==> config.mk <==
export PLATFORM = asap7
export DESIGN_NAME = fifo_wr_arbiter
export DESIGN_NICKNAME = d
export VERILOG_FILES = /design/src/rtl/fifo_wr_arbiter.sv
export SDC_FILE = /design/constraint.sdc
export NUM_CORES = 1
export LEC_CHECK = 0
export BUFFER_PORTS_ARGS = -buffer_cell BUFx2_ASAP7_75t_R
export CAP_MARGIN = 20
export CORE_MARGIN = 1.5
export CORE_UTILIZATION = 54
export CORNER = TC
export CTS_CLUSTER_SIZE = 25
export DETAILED_ROUTE_END_ITERATION = 12
export PLACE_DENSITY = 0.86
export REMOVE_ABC_BUFFERS = 1
export SLEW_MARGIN = 25
export SYNTH_ARGS = -nofsm -noshare
export SYNTH_HDL_FRONTEND = slang
export SYNTH_SLANG_ARGS = --single-unit
==> constraint.sdc <==
# times in ps, capacitances in fF
create_clock -name clk -period 500 [get_ports clk]
set_clock_uncertainty 5 [all_clocks]
set_input_delay 0 -clock clk [delete_from_list [all_inputs] [get_ports clk]]
set_output_delay 0 -clock clk [all_outputs]
set_load 2 [all_outputs]
==> src/rtl/fifo_wr_arbiter.sv <==
// fifo_wr_arbiter: round-robin, packet-locked arbiter sharing one fifo write port among N_REQ producers
module fifo_wr_arbiter #(
    parameter int W_DATA = 8,
    parameter int N_REQ  = 2,
    parameter int W_CNT  = 16,
    localparam int W_ID  = (N_REQ > 1) ? $clog2(N_REQ) : 1
) (
    input  logic                    clk,
    input  logic                    rst,
    input  logic [N_REQ-1:0]        req_valid,
    output logic [N_REQ-1:0]        req_ready,
    input  logic [N_REQ*W_DATA-1:0] req_data,
    input  logic [N_REQ*2-1:0]      req_eot,
    output logic                    dout_valid,
    input  logic                    dout_ready,
    output logic [W_DATA-1:0]       dout_data,
    output logic [1:0]              dout_eot,
    output logic [W_ID-1:0]         grant_id,
    output logic                    grant_active,
    output logic [W_CNT-1:0]        beat_cnt
);
    localparam logic [0:0] IDLE = 1'b0;
    localparam logic [0:0] BUSY = 1'b1;

    logic [0:0]        state_q, state_d;
    logic [W_ID-1:0]   grant_q, grant_d, last_q, last_d, sel;
    logic [W_CNT-1:0]  cnt_q, cnt_d;
    logic              found, busy, own_valid, accept, release_beat;
    logic [W_DATA-1:0] own_data;
    logic [1:0]        own_eot;
    int                t;

    // Round-robin search starting just after the previous owner; only real requester indices are visited
    always_comb begin
        sel = '0;
        found = 1'b0;
        t = 0;
        for (int k = 1; k <= N_REQ; k++) begin
            t = int'(last_q) + k;
            t = (t >= N_REQ) ? t - N_REQ : t;
            for (int i = 0; i < N_REQ; i++) begin
                if (!found && t == i && req_valid[i]) begin
                    found = 1'b1;
                    sel = W_ID'(i);
                end
            end
        end
    end

    // Zero-latency pass-through from the owner; reset forces the handshake outputs low immediately
    always_comb begin
        own_valid = 1'b0;
        own_data = '0;
        own_eot = '0;
        req_ready = '0;
        busy = rst && (state_q == BUSY);
        for (int i = 0; i < N_REQ; i++) begin
            if (int'(grant_q) == i) begin
                own_valid = req_valid[i];
                own_data = req_data[i*W_DATA +: W_DATA];
                own_eot = req_eot[i*2 +: 2];
                req_ready[i] = busy && dout_ready;
            end
        end
        dout_valid = busy && own_valid;
        dout_data = own_data;
        dout_eot = dout_valid ? own_eot : 2'b00;
        accept = dout_valid && dout_ready;
        release_beat = accept && (|own_eot);
        grant_active = busy;
        grant_id = grant_q;
        beat_cnt = cnt_q;
    end

    // Grant on any request while idle, count accepted beats, release on an accepted eot or flush beat
    always_comb begin
        state_d = state_q;
        grant_d = grant_q;
        last_d = last_q;
        cnt_d = cnt_q;
        if (state_q == IDLE) begin
            if (found) begin
                state_d = BUSY;
                grant_d = sel;
                cnt_d = '0;
            end
        end else begin
            if (accept)
                cnt_d = (&cnt_q) ? cnt_q : cnt_q + W_CNT'(1);
            if (release_beat) begin
                state_d = IDLE;
                last_d = grant_q;
            end
        end
    end

    // State registers; reset points last_grant at the top index so requester 0 wins first
    always_ff @(posedge clk or negedge rst) begin
        if (!rst) begin
            state_q <= IDLE;
            grant_q <= '0;
            last_q <= W_ID'(N_REQ - 1);
            cnt_q <= '0;
        end else begin
            state_q <= state_d;
            grant_q <= grant_d;
            last_q <= last_d;
            cnt_q <= cnt_d;
        end
    end
endmodule

# Word level (Yosys, flattened, before mapping)
# Cells that the tools add are included.
word_totals:
  in_bits: 25
  register_bits: 19
  wordCells: 61
  out_inout_bits: 31
op_classes:
  n_mux: 22
  add_sub_neg: 5
  n_reduce_logical: 23
  eq_ne: 4
  order_cmp: 2
  n_bitwise: 1
op_table:
  columns: ["op", "count"]
  rows:
  - ["== test 32 x 2 -> 1 bit (second input constant)", 2]
  - ["logical NOT 32 bit", 2]
  - ["2-to-1 mux 16 bit", 4]
  - ["2-to-1 mux 32 bit", 2]
  - ["adder 16 x 1 -> 16 bit (second input constant)", 1]
  - ["AND reduction 16 bit", 1]
  - ["2-to-1 mux 1 bit", 13]
  - ["logical AND 1 bit", 12]
  - ["2-to-1 mux 8 bit", 1]
  - ["2-to-1 mux 2 bit", 2]
  - ["AND reduction 2 bit", 2]
  - ["subtractor 3 x 2 -> 4 bit (second input constant)", 1]
  - ["adder 1 x 2 -> 3 bit (second input constant)", 1]
  - [">= comparator 3 x 2 -> 1 bit (second input constant)", 1]
  - ["logical NOT 1 bit", 3]
  - ["AND reduction 3 bit", 1]
  - ["subtractor 2 x 2 -> 3 bit (second input constant)", 1]
  - ["adder 1 x 1 -> 2 bit (second input constant)", 1]
  - [">= comparator 2 bit (second input constant)", 1]
  - ["inequality test 2 x 1 -> 1 bit (second input constant)", 1]
  - ["inequality test 2 bit (second input constant)", 1]
  - ["nonzero test 2 bit", 1]
  - ["OR reduction 2 bit", 1]
  - ["NOT 1 bit", 1]

# Logic depth before layout (Yosys ltp)
# Gate-level depths: netlist of the first run.
logic_depth:
  ltp_word: 20
  ltp_mapped: 7
  ltp_nobuf: 5

# Worst setup path after synthesis of the first run
# Ideal clock, no wire load.
synth_timing:
  path_kind: "reg2reg"
  from: "reg cnt_q[2] (netlist: beat_cnt[2])"
  to: "reg cnt_q[10] (netlist: beat_cnt[10])"
  slack_ps: 181.8
  stages_incl_launch_ff: 7
  setup_ps: 20.7
  t_arrival_ps: 292.5
  required_ps: 474.3
  synth_period_minus_slack_ps: 318.2
  n_path_buf: 1
  cell_sequence: "DFFASRHQNx1 -> OR4x2 -> OR4x1 -> OA211x2 -> NOR2x2 -> BUFx3 -> AO221x2"
synth_between:
  elab_chain_cells: 4
  elab_cells_between_ends: 7
  classes_between: "add/sub (1); eq/ne (1); mux (3); reduce/logical (2)"
synth_rtl:
  columns: ["item", "line", "text"]
  rows:
  - ["from (decl)", "27", "logic [W_CNT-1:0] cnt_q, cnt_d;"]
  - ["from (signal assigned)", "108", "cnt_q <= cnt_d;"]
  - ["adder 16 x 1 -> 16 bit", "89", "cnt_d = (&cnt_q) ? cnt_q : cnt_q + W_CNT'(1);"]
  - ["2-to-1 mux 16 bit", "89", null]
  - ["2-to-1 mux 16 bit", "88", "if (accept)"]
  - ["2-to-1 mux 16 bit", "81", "if (state_q == IDLE) begin"]
# Parallel ways exist; a longest one is shown, timed or not. The select of a mux whose other input is x is not followed.
# A chain may end at the register's enable or synchronous reset.

# Worst setup path in the final report of the first run
layout_timing:
  from: "reg grant_q (netlist: grant_id)"
  to: "reg cnt_q[12] (netlist: beat_cnt[12])"
layout_between:
  elab_chain_cells: 5
layout_rtl:
  columns: ["item", "line", "text"]
  rows:
  - ["from (decl)", "26", "logic [W_ID-1:0] grant_q, grant_d, last_q, last_d, sel;"]
  - ["from (signal assigned)", "106", "grant_q <= grant_d;"]
  - ["2-to-1 mux 1 bit", "58", "if (int'(grant_q) == i) begin"]
  - ["logical AND 1 bit", "65", "dout_valid = busy && own_valid;"]
  - ["logical AND 1 bit", "68", "accept = dout_valid && dout_ready;"]
  - ["inequality test 2 x 1 -> 1 bit (no source line)", null, null]
  - ["AND reduction 3 bit (no source line)", null, null]
# No other way between the ends.

==> results.ini, run 1 <==
[sta]
final.min_clock_period_ps = 373.4
post-route-period-util_pct = 74.67
slew_viol_final = 0
rsz0062_at_grt = false
setup_viol = 0
finalHoldViolCount = 0
fin_setup_tns_ps = 0
max_freq_mhz = 2678
tightest_slew_ps = 92.20
max-slew-margin-rel_pct = 71.19

[setup_path]
startpoint_type = register
endpoint_kind = register
worstSetupPathType = reg -> reg
worstPathRequired_ps = 526
arrival_ps = 399
cp_max_fo = 21

[status]
status = completed

[routing]
avgViaCountPerCell = 6.423
wl_per_cell_um = 1.702
drc = 0
dr.pass1.iters = 2
vias = 1747
drt_iter0_markers = 38
ant_nets = 0
wirelength_um = 463

[placement]
place.gp.congestion = 0.5083
io_buffer_count = 55
dpl_cell_area_um2 = 24.67
hpwlAfterDp_um = 375.8

[cells_and_area]
multi_input_area_um2 = 10.34
fill_cells = 178
layout.nets = 256
num_antenna_cells = 0
drive_gt1_share_pct = 44.78
finalInstanceArea_um2 = 25.60
area_delta_synth_final_pct = 34.04
seqCellArea_um2 = 7.203

[clocking]
cts_resized = 0
clkSlewWorstSetupHoldPaths_ps = 34
clock_latency_ps = 47
numCtsBuffers = 3
cts-hold-fix-buffers = 7
cts_setup_buffers = 0
htree_levels = 1
clkSinkCount = 19
tritoncts = built
clockBufferDepth = 2
cts_root_buffer = BUFx2

[global_route]
grt_max_degree = 22
grt_pass1_vias = 1706
grt_use_m4_pct = 2.601
track_usage_pct = 7.065
busiest_layer = M3
use_m2_pct = 12.58
m3_usage_pct = 14.91
grt_pass1_wl_um = 722
globalRouteOverflowTotal = 0

[power_and_ir_drop]
p_leak_nw = 19.98
peakVddDrop_v = 0.003538
power_density_nw_per_um2 = 6448

[die]
start_util_pct = 57.23
fp.dieH_um = 8.947
die_area_um2 = 80.05
core_um2 = 33.37
die_w_um = 8.947
ios = 56
num_rows = 21

[yosys]
ys_seq_area_share_pct = 37.71
synth_top_cell_by_area = DFFASRHQNx1
syn_area_um2 = 19.10
synth.distinct_cells = 29
synth-seq-cells = 19
synth_top_area_share_pct = 37.71
netlist_instances = 151
netlist_top_cells_area = DFFASRHQNx1 38%, AND2x2 8.2%, AO21x1 7.3%
syn_area_per_cell_um2 = 0.1265
synth_warnings = 1

[job]
cap_viol_max_count = 0

[hold_path]
hold_class = in -> reg

==> per-layer routing <==
metal	wire length, um	vias up
M7	0	-
M4	49	52
M3	230	158
M1	-	662
M2	136	875
M6	0	0
M5	45	0
==> registers in the layout, indices dropped and copies added, names as in the netlist <==
| register | count |
|---|---|
| last_q | 1 |
| beat_cnt | 16 |
| state_q | 1 |
| grant_id | 1 |
==> layout by cell type, fill, tap and decap left out <==
cell / instances
AO21x1: 16
AND4x1: 3
XNOR2x2: 1
INVx1: 21
OA31x2: 1
AND3x1: 15
OR4x1: 3
AND5x1: 1
OR2x2: 2
OR3x1: 4
OR4x2: 1
INVx2: 1
AND2x2: 18
TIEHIx1: 19
AO221x2: 6
OAI22x1: 1
BUFx2: 65
OA211x2: 1
NOR2x1: 13
DFFASRHQNx1: 19
AO32x1: 3
AO221x1: 3
OAI21x1: 1
NAND2x1: 5
OA22x2: 1
NOR2x2: 1
BUFx10: 1
BUFx3: 1
OA21x2: 3
==> metrics by stage <==
| stage | hold WS, ps | setup slack (ps) | instances | util, % | total power (W) |
|---|---|---|---|---|---|
| after global routing | 0.9902 | 117.5 | 272 | 76.71 | 0.0001708 |
| after floorplan | -31.67 | 139.5 | 163 | - | 0.0001061 |
| after global placement | 10.32 | 148.4 | 261 | 73.92 | 0.0001335 |
| final | 0.7537 | 126.6 | 272 | 76.71 | 0.0001651 |
| after CTS | 0.5416 | 134.0 | 272 | 76.71 | 0.0001656 |
| after detailed placement | 10.98 | 138.2 | 261 | 73.92 | 0.0001352 |
==> path summary, 6_finish.rpt <==
kind                                    from           end  slack, ps  cells past startpoint
worst max register to register      grant_id  beat_cnt[12]        127                      6
worst min register to register        last_q        last_q         71                      2
max in group asynchronous                rst        last_q        434                      4
min in group asynchronous                rst   beat_cnt[9]          2                      4
worst max-delay path                grant_id  beat_cnt[12]        127                      6
worst min-delay path            req_valid[0]       state_q        0.8                      5
==> cell usage after synthesis, drive strengths merged <==
cell and n:
OR4 4, AO221 9, OA211 1, BUF 6, OR3 4, NAND2 5, OA31 1, OA21 3
AND5 1, OR2 2, AND4 3, AO32 3, OA22 1, AO21 16, INV 22, DFFASRHQN 19
NOR2 14, OAI22 1, XNOR2 1, TIEHI 1, AND3 15, OAI21 1, AND2 18
==> cell families after synthesis <==
logic type | count (synthesis) | synth area share (%)
other | 1 | 0.2290
XOR/XNOR | 1 | 0.8397
AO/OA/AOI/OAI | 36 | 21.98
buffers and inverters | 28 | 7.939
flip-flops | 19 | 37.71
AND/OR/NAND/NOR | 66 | 31.30
==> critical path, stage by stage, from the launching register on <==
cell	delay [ps]
DFFASRHQNx1	61
BUFx3	32
INVx1	45
AO21x1	53
OA211x2	74
NOR2x2	37
AO221x2	39
==> final cells by class <==
| class | count | area share (%) |
|---|---|---|
| multi-input combinational | 103 | 40.38 |
| inverter | 22 | 3.815 |
| clock buffer | 4 | 1.651 |
| sequential | 19 | 28.13 |
| tap | 42 | 4.784 |
| tie | 19 | 3.246 |
| timing repair buffer | 63 | 18.00 |
==> power breakdown <==
| group | switching, W | internal, W | leakage, nW |
|---|---|---|---|
| Clock | 0.0000144 | 0.0000146 | 0.512 |
| Combinational | 0.0000476 | 0.0000428 | 16.5 |
| Sequential | 0.00000643 | 0.0000393 | 2.95 |
No activity file was read; power rests on OpenSTA's default activity.
==> run 2, diff against run 1 <==
--- a/config.mk
+++ b/config.mk
@@ -5,14 +5,15 @@
 export SDC_FILE = /design/constraint.sdc
 export NUM_CORES = 1
 export LEC_CHECK = 0
+export ABC_AREA = 1
 export BUFFER_PORTS_ARGS = -buffer_cell BUFx2_ASAP7_75t_R
 export CAP_MARGIN = 20
 export CORE_MARGIN = 1.5
-export CORE_UTILIZATION = 54
+export CORE_UTILIZATION = 52
 export CORNER = TC
 export CTS_CLUSTER_SIZE = 25
 export DETAILED_ROUTE_END_ITERATION = 12
-export PLACE_DENSITY = 0.86
+export PLACE_DENSITY = 0.82
 export REMOVE_ABC_BUFFERS = 1
 export SLEW_MARGIN = 25
 export SYNTH_ARGS = -nofsm -noshare
==> constraint.sdc (replaced) <==
# times in ps, capacitances in fF
create_clock -name clk -period 388 [get_ports clk]
set_clock_uncertainty 5 [all_clocks]
set_input_delay 0 -clock clk [delete_from_list [all_inputs] [get_ports clk]]
set_output_delay 0 -clock clk [all_outputs]
set_load 2 [all_outputs]
==> results.ini, run 2 <==
[sta]
max_freq_mhz = 2716  ; +1.4%
slew_viol_final = 0  ; unchanged
post-route-period-util_pct = 94.91  ; +20 points
setup_viol = 0  ; unchanged
max-slew-margin-rel_pct = 50.53  ; -21 points
tightest_slew_ps = 158.3  ; +66.11 ps
rsz0062_at_grt = false
finalHoldViolCount = 0  ; unchanged
fin_setup_tns_ps = 0  ; unchanged
final.min_clock_period_ps = 368.2  ; -5.122 ps

[clocking]
tritoncts = built
cts_setup_buffers = 0  ; unchanged
clkSinkCount = 19  ; unchanged
clockBufferDepth = 2  ; unchanged
clock_latency_ps = 47  ; about the same
htree_levels = 1  ; unchanged
clkSlewWorstSetupHoldPaths_ps = 35  ; +2 ps
cts_root_buffer = BUFx2
numCtsBuffers = 3  ; unchanged

[job]
cap_viol_max_count = 0  ; unchanged

[yosys]
synth-seq-cells = 19  ; unchanged
synth_fa_ha_area_share_pct = 0  ; unchanged
synth.distinct_cells = 21  ; -28%
synth-simple-area-share_pct = 31.64  ; +0.34 points
netlist_instances = 172  ; +14%
syn_area_um2 = 21.24  ; +11%
syn_area_per_cell_um2 = 0.1235  ; -2.4%
synth_warnings = 1  ; unchanged
ys_seq_area_share_pct = 33.91  ; -3.8 points
synth_top_area_share_pct = 33.91  ; -3.8 points
synth_comb_area_leader = simple AND/OR/NAND/NOR gates
synth_top_cell_by_area = DFFASRHQNx1
netlist_top_cells_area = DFFASRHQNx1 34%, NAND2x1 14%, OAI21x1 9.9%
synth_compound_area_share_pct = 21.83  ; -0.16 points
yosysMostFrequentCell = NAND2x1
synth_common_cells = 33 x NAND2x1, 19 x DFFASRHQNx1, 18 x OAI21x1
synth-xor-area-share_pct = 5.285  ; +4.4 points
synth_ff_type = DFFASRHQNx1
ys_async_sr_fraction_pct = 100.0  ; unchanged

[global_route]
grt_pass1_wl_um = 779  ; +7.9%
use_m2_pct = 14.55  ; +2.0 points
grt_use_m4_pct = 2.313  ; -0.29 points
grt_pass1_vias = 1674  ; -1.9%
busiest_layer = M2
track_usage_pct = 6.833  ; -0.23 points
m3_usage_pct = 13.26  ; -1.7 points
grt_max_degree = 19  ; -14%
globalRouteOverflowTotal = 0  ; unchanged

[cells_and_area]
num_antenna_cells = 0  ; unchanged
finalInstanceArea_um2 = 28.64  ; +12%
layout.nets = 287  ; +12%
fill_cells = 233  ; +31%
largest_register_ffs = 16  ; unchanged
final_common_cell = BUFx2
area_delta_synth_final_pct = 34.80
final_cell_mix = 71 x BUFx2, 33 x NAND2x1, 19 x DFFASRHQNx1, 19 x TIEHIx1, 18 x OAI21x1
drive_gt1_share_pct = 41.38  ; -3.4 points

[setup_path]
cp_max_fo = 15  ; -29%
endpoint_kind = register
rrSetupSlack_ps = 20  ; -107 ps
r2r_cells = 8  ; +2
r2r_end = beat_cnt[3]
arrival_ps = 392  ; -8 ps
reg2reg_from = state_q
critPathLaunch = state_q
startpoint_type = register
worstSetupPathType = reg -> reg
worstPathRequired_ps = 411  ; -115 ps

[power_and_ir_drop]
power_density_nw_per_um2 = 10030  ; +56%
peakVddDrop_v = 0.002862  ; -19%
p_leak_nw = 22.18  ; +11%

[routing]
wl_per_cell_um = 1.550  ; -8.9%
drt_iter0_markers = 27  ; -29%
ant_nets = 0  ; unchanged
wirelength_um = 476  ; +2.8%
avgViaCountPerCell = 5.541  ; -14%
drc = 0  ; unchanged
vias = 1701  ; -2.6%
dr.pass1.iters = 2  ; unchanged

[hold_path]
hold_class = in -> reg
hold_end = beat_cnt[13]
min_from = dout_ready
whs_path_depth = 4  ; -1

[placement]
io_buffer_count = 55  ; unchanged
hpwlAfterDp_um = 392  ; +4.3%
place.gp.congestion = 0.5006  ; -1.5%
dpl_cell_area_um2 = 27.26  ; +11%

[die]
die_w_um = 9.391  ; +5.0%
start_util_pct = 53.68  ; -3.5 points
fp.dieH_um = 9.391  ; +5.0%
die_area_um2 = 88.19  ; +10%
ios = 56  ; unchanged
num_rows = 23  ; +9.5%
core_um2 = 39.57  ; +19%

[status]
status = completed

run 2: changes by cell type after synthesis, moves of 6 or more:
cell / before / now
NAND2x1: 5 / 33
OAI21x1: 1 / 18
AND3x1: 15 / 3
AOI21x1: 0 / 9
XOR2x2: 0 / 7
AO221x2: 6 / 0
INVx2: 1 / 7
run 2: routing by layer:
metal | vias up | wire, um
M3 | 109 | 229
M5 | 0 | 35
M4 | 41 | 44
M1 | 696 | -
M7 | - | 0
M2 | 855 | 166
M6 | 0 | 0
run 2: critical path: stages, from the launching register on:
cell         delay (ps)
DFFASRHQNx1          81
INVx3                21
NAND2x1              24
INVx2                16
OAI21x1              17
NOR2x1               24
AOI21x1              76
INVx1                60
OAI21x1              22
run 2: how the worst max path moves through the flow:
| stage | endpoint | slack, ps | depth (start not counted) |
|---|---|---|---|
| detailed placement | beat_cnt[3] | 23 | 8 |
| finish | beat_cnt[3] | 20 | 8 |
| global placement | beat_cnt[8] | 28 | 8 |
| floorplan | beat_cnt[11] | 29 | 7 |
| global route | beat_cnt[11] | 7 | 8 |
| CTS | beat_cnt[3] | 21 | 8 |
run 2: timing repair:
action	in CTS	in global routing
hold endpoints to repair	21	1
hold buffers	12	1
resized for setup	0	0
run 2: where the power goes:
part / total [W] / leakage [nW] / internal, W / switching (W)
clock network: 0.0000374 / 0.512 / 0.0000188 / 0.0000186
logic: 0.000169 / 18.8 / 0.0000746 / 0.0000942
registers: 0.0000810 / 2.89 / 0.0000630 / 0.0000180
run 2: stage by stage:
step                      setup WS [ps]  utilization [%]  hold WS [ps]   power, W  instances
after floorplan                   29.21                -        -31.67  0.0002001        187
after global placement            27.86            68.90         21.38  0.0002468        290
after detailed placement          22.56            68.90         21.27  0.0002483        290
after CTS                         21.41            72.18        0.5185  0.0002881        306
after global routing              7.199            72.37         3.675  0.0002991        307
final                             19.77            72.37         2.083  0.0002872        307
run 2: area by class of cell:
type                            count  area (um2)  share of cell area [%]
Multi-Input combinational cell    124       12.48                   43.58
Sequential cell                    19       7.203                   25.15
Timing Repair Buffer               70       5.132                   17.92
Tap cell                           46       1.341                   4.684
Inverter                           25       1.225                   4.277
Tie cell                           19      0.8311                   2.902
Clock buffer                        4      0.4228                   1.477
run 2: kinds of logic after synthesis:
family                    count (synthesis)
and+or+nand+nor                          74
AOI/OAI and AO/OA                        43
buffers and inverters                    28
DFF                                      19
xor gates and xnor gates                  7
other                                     1
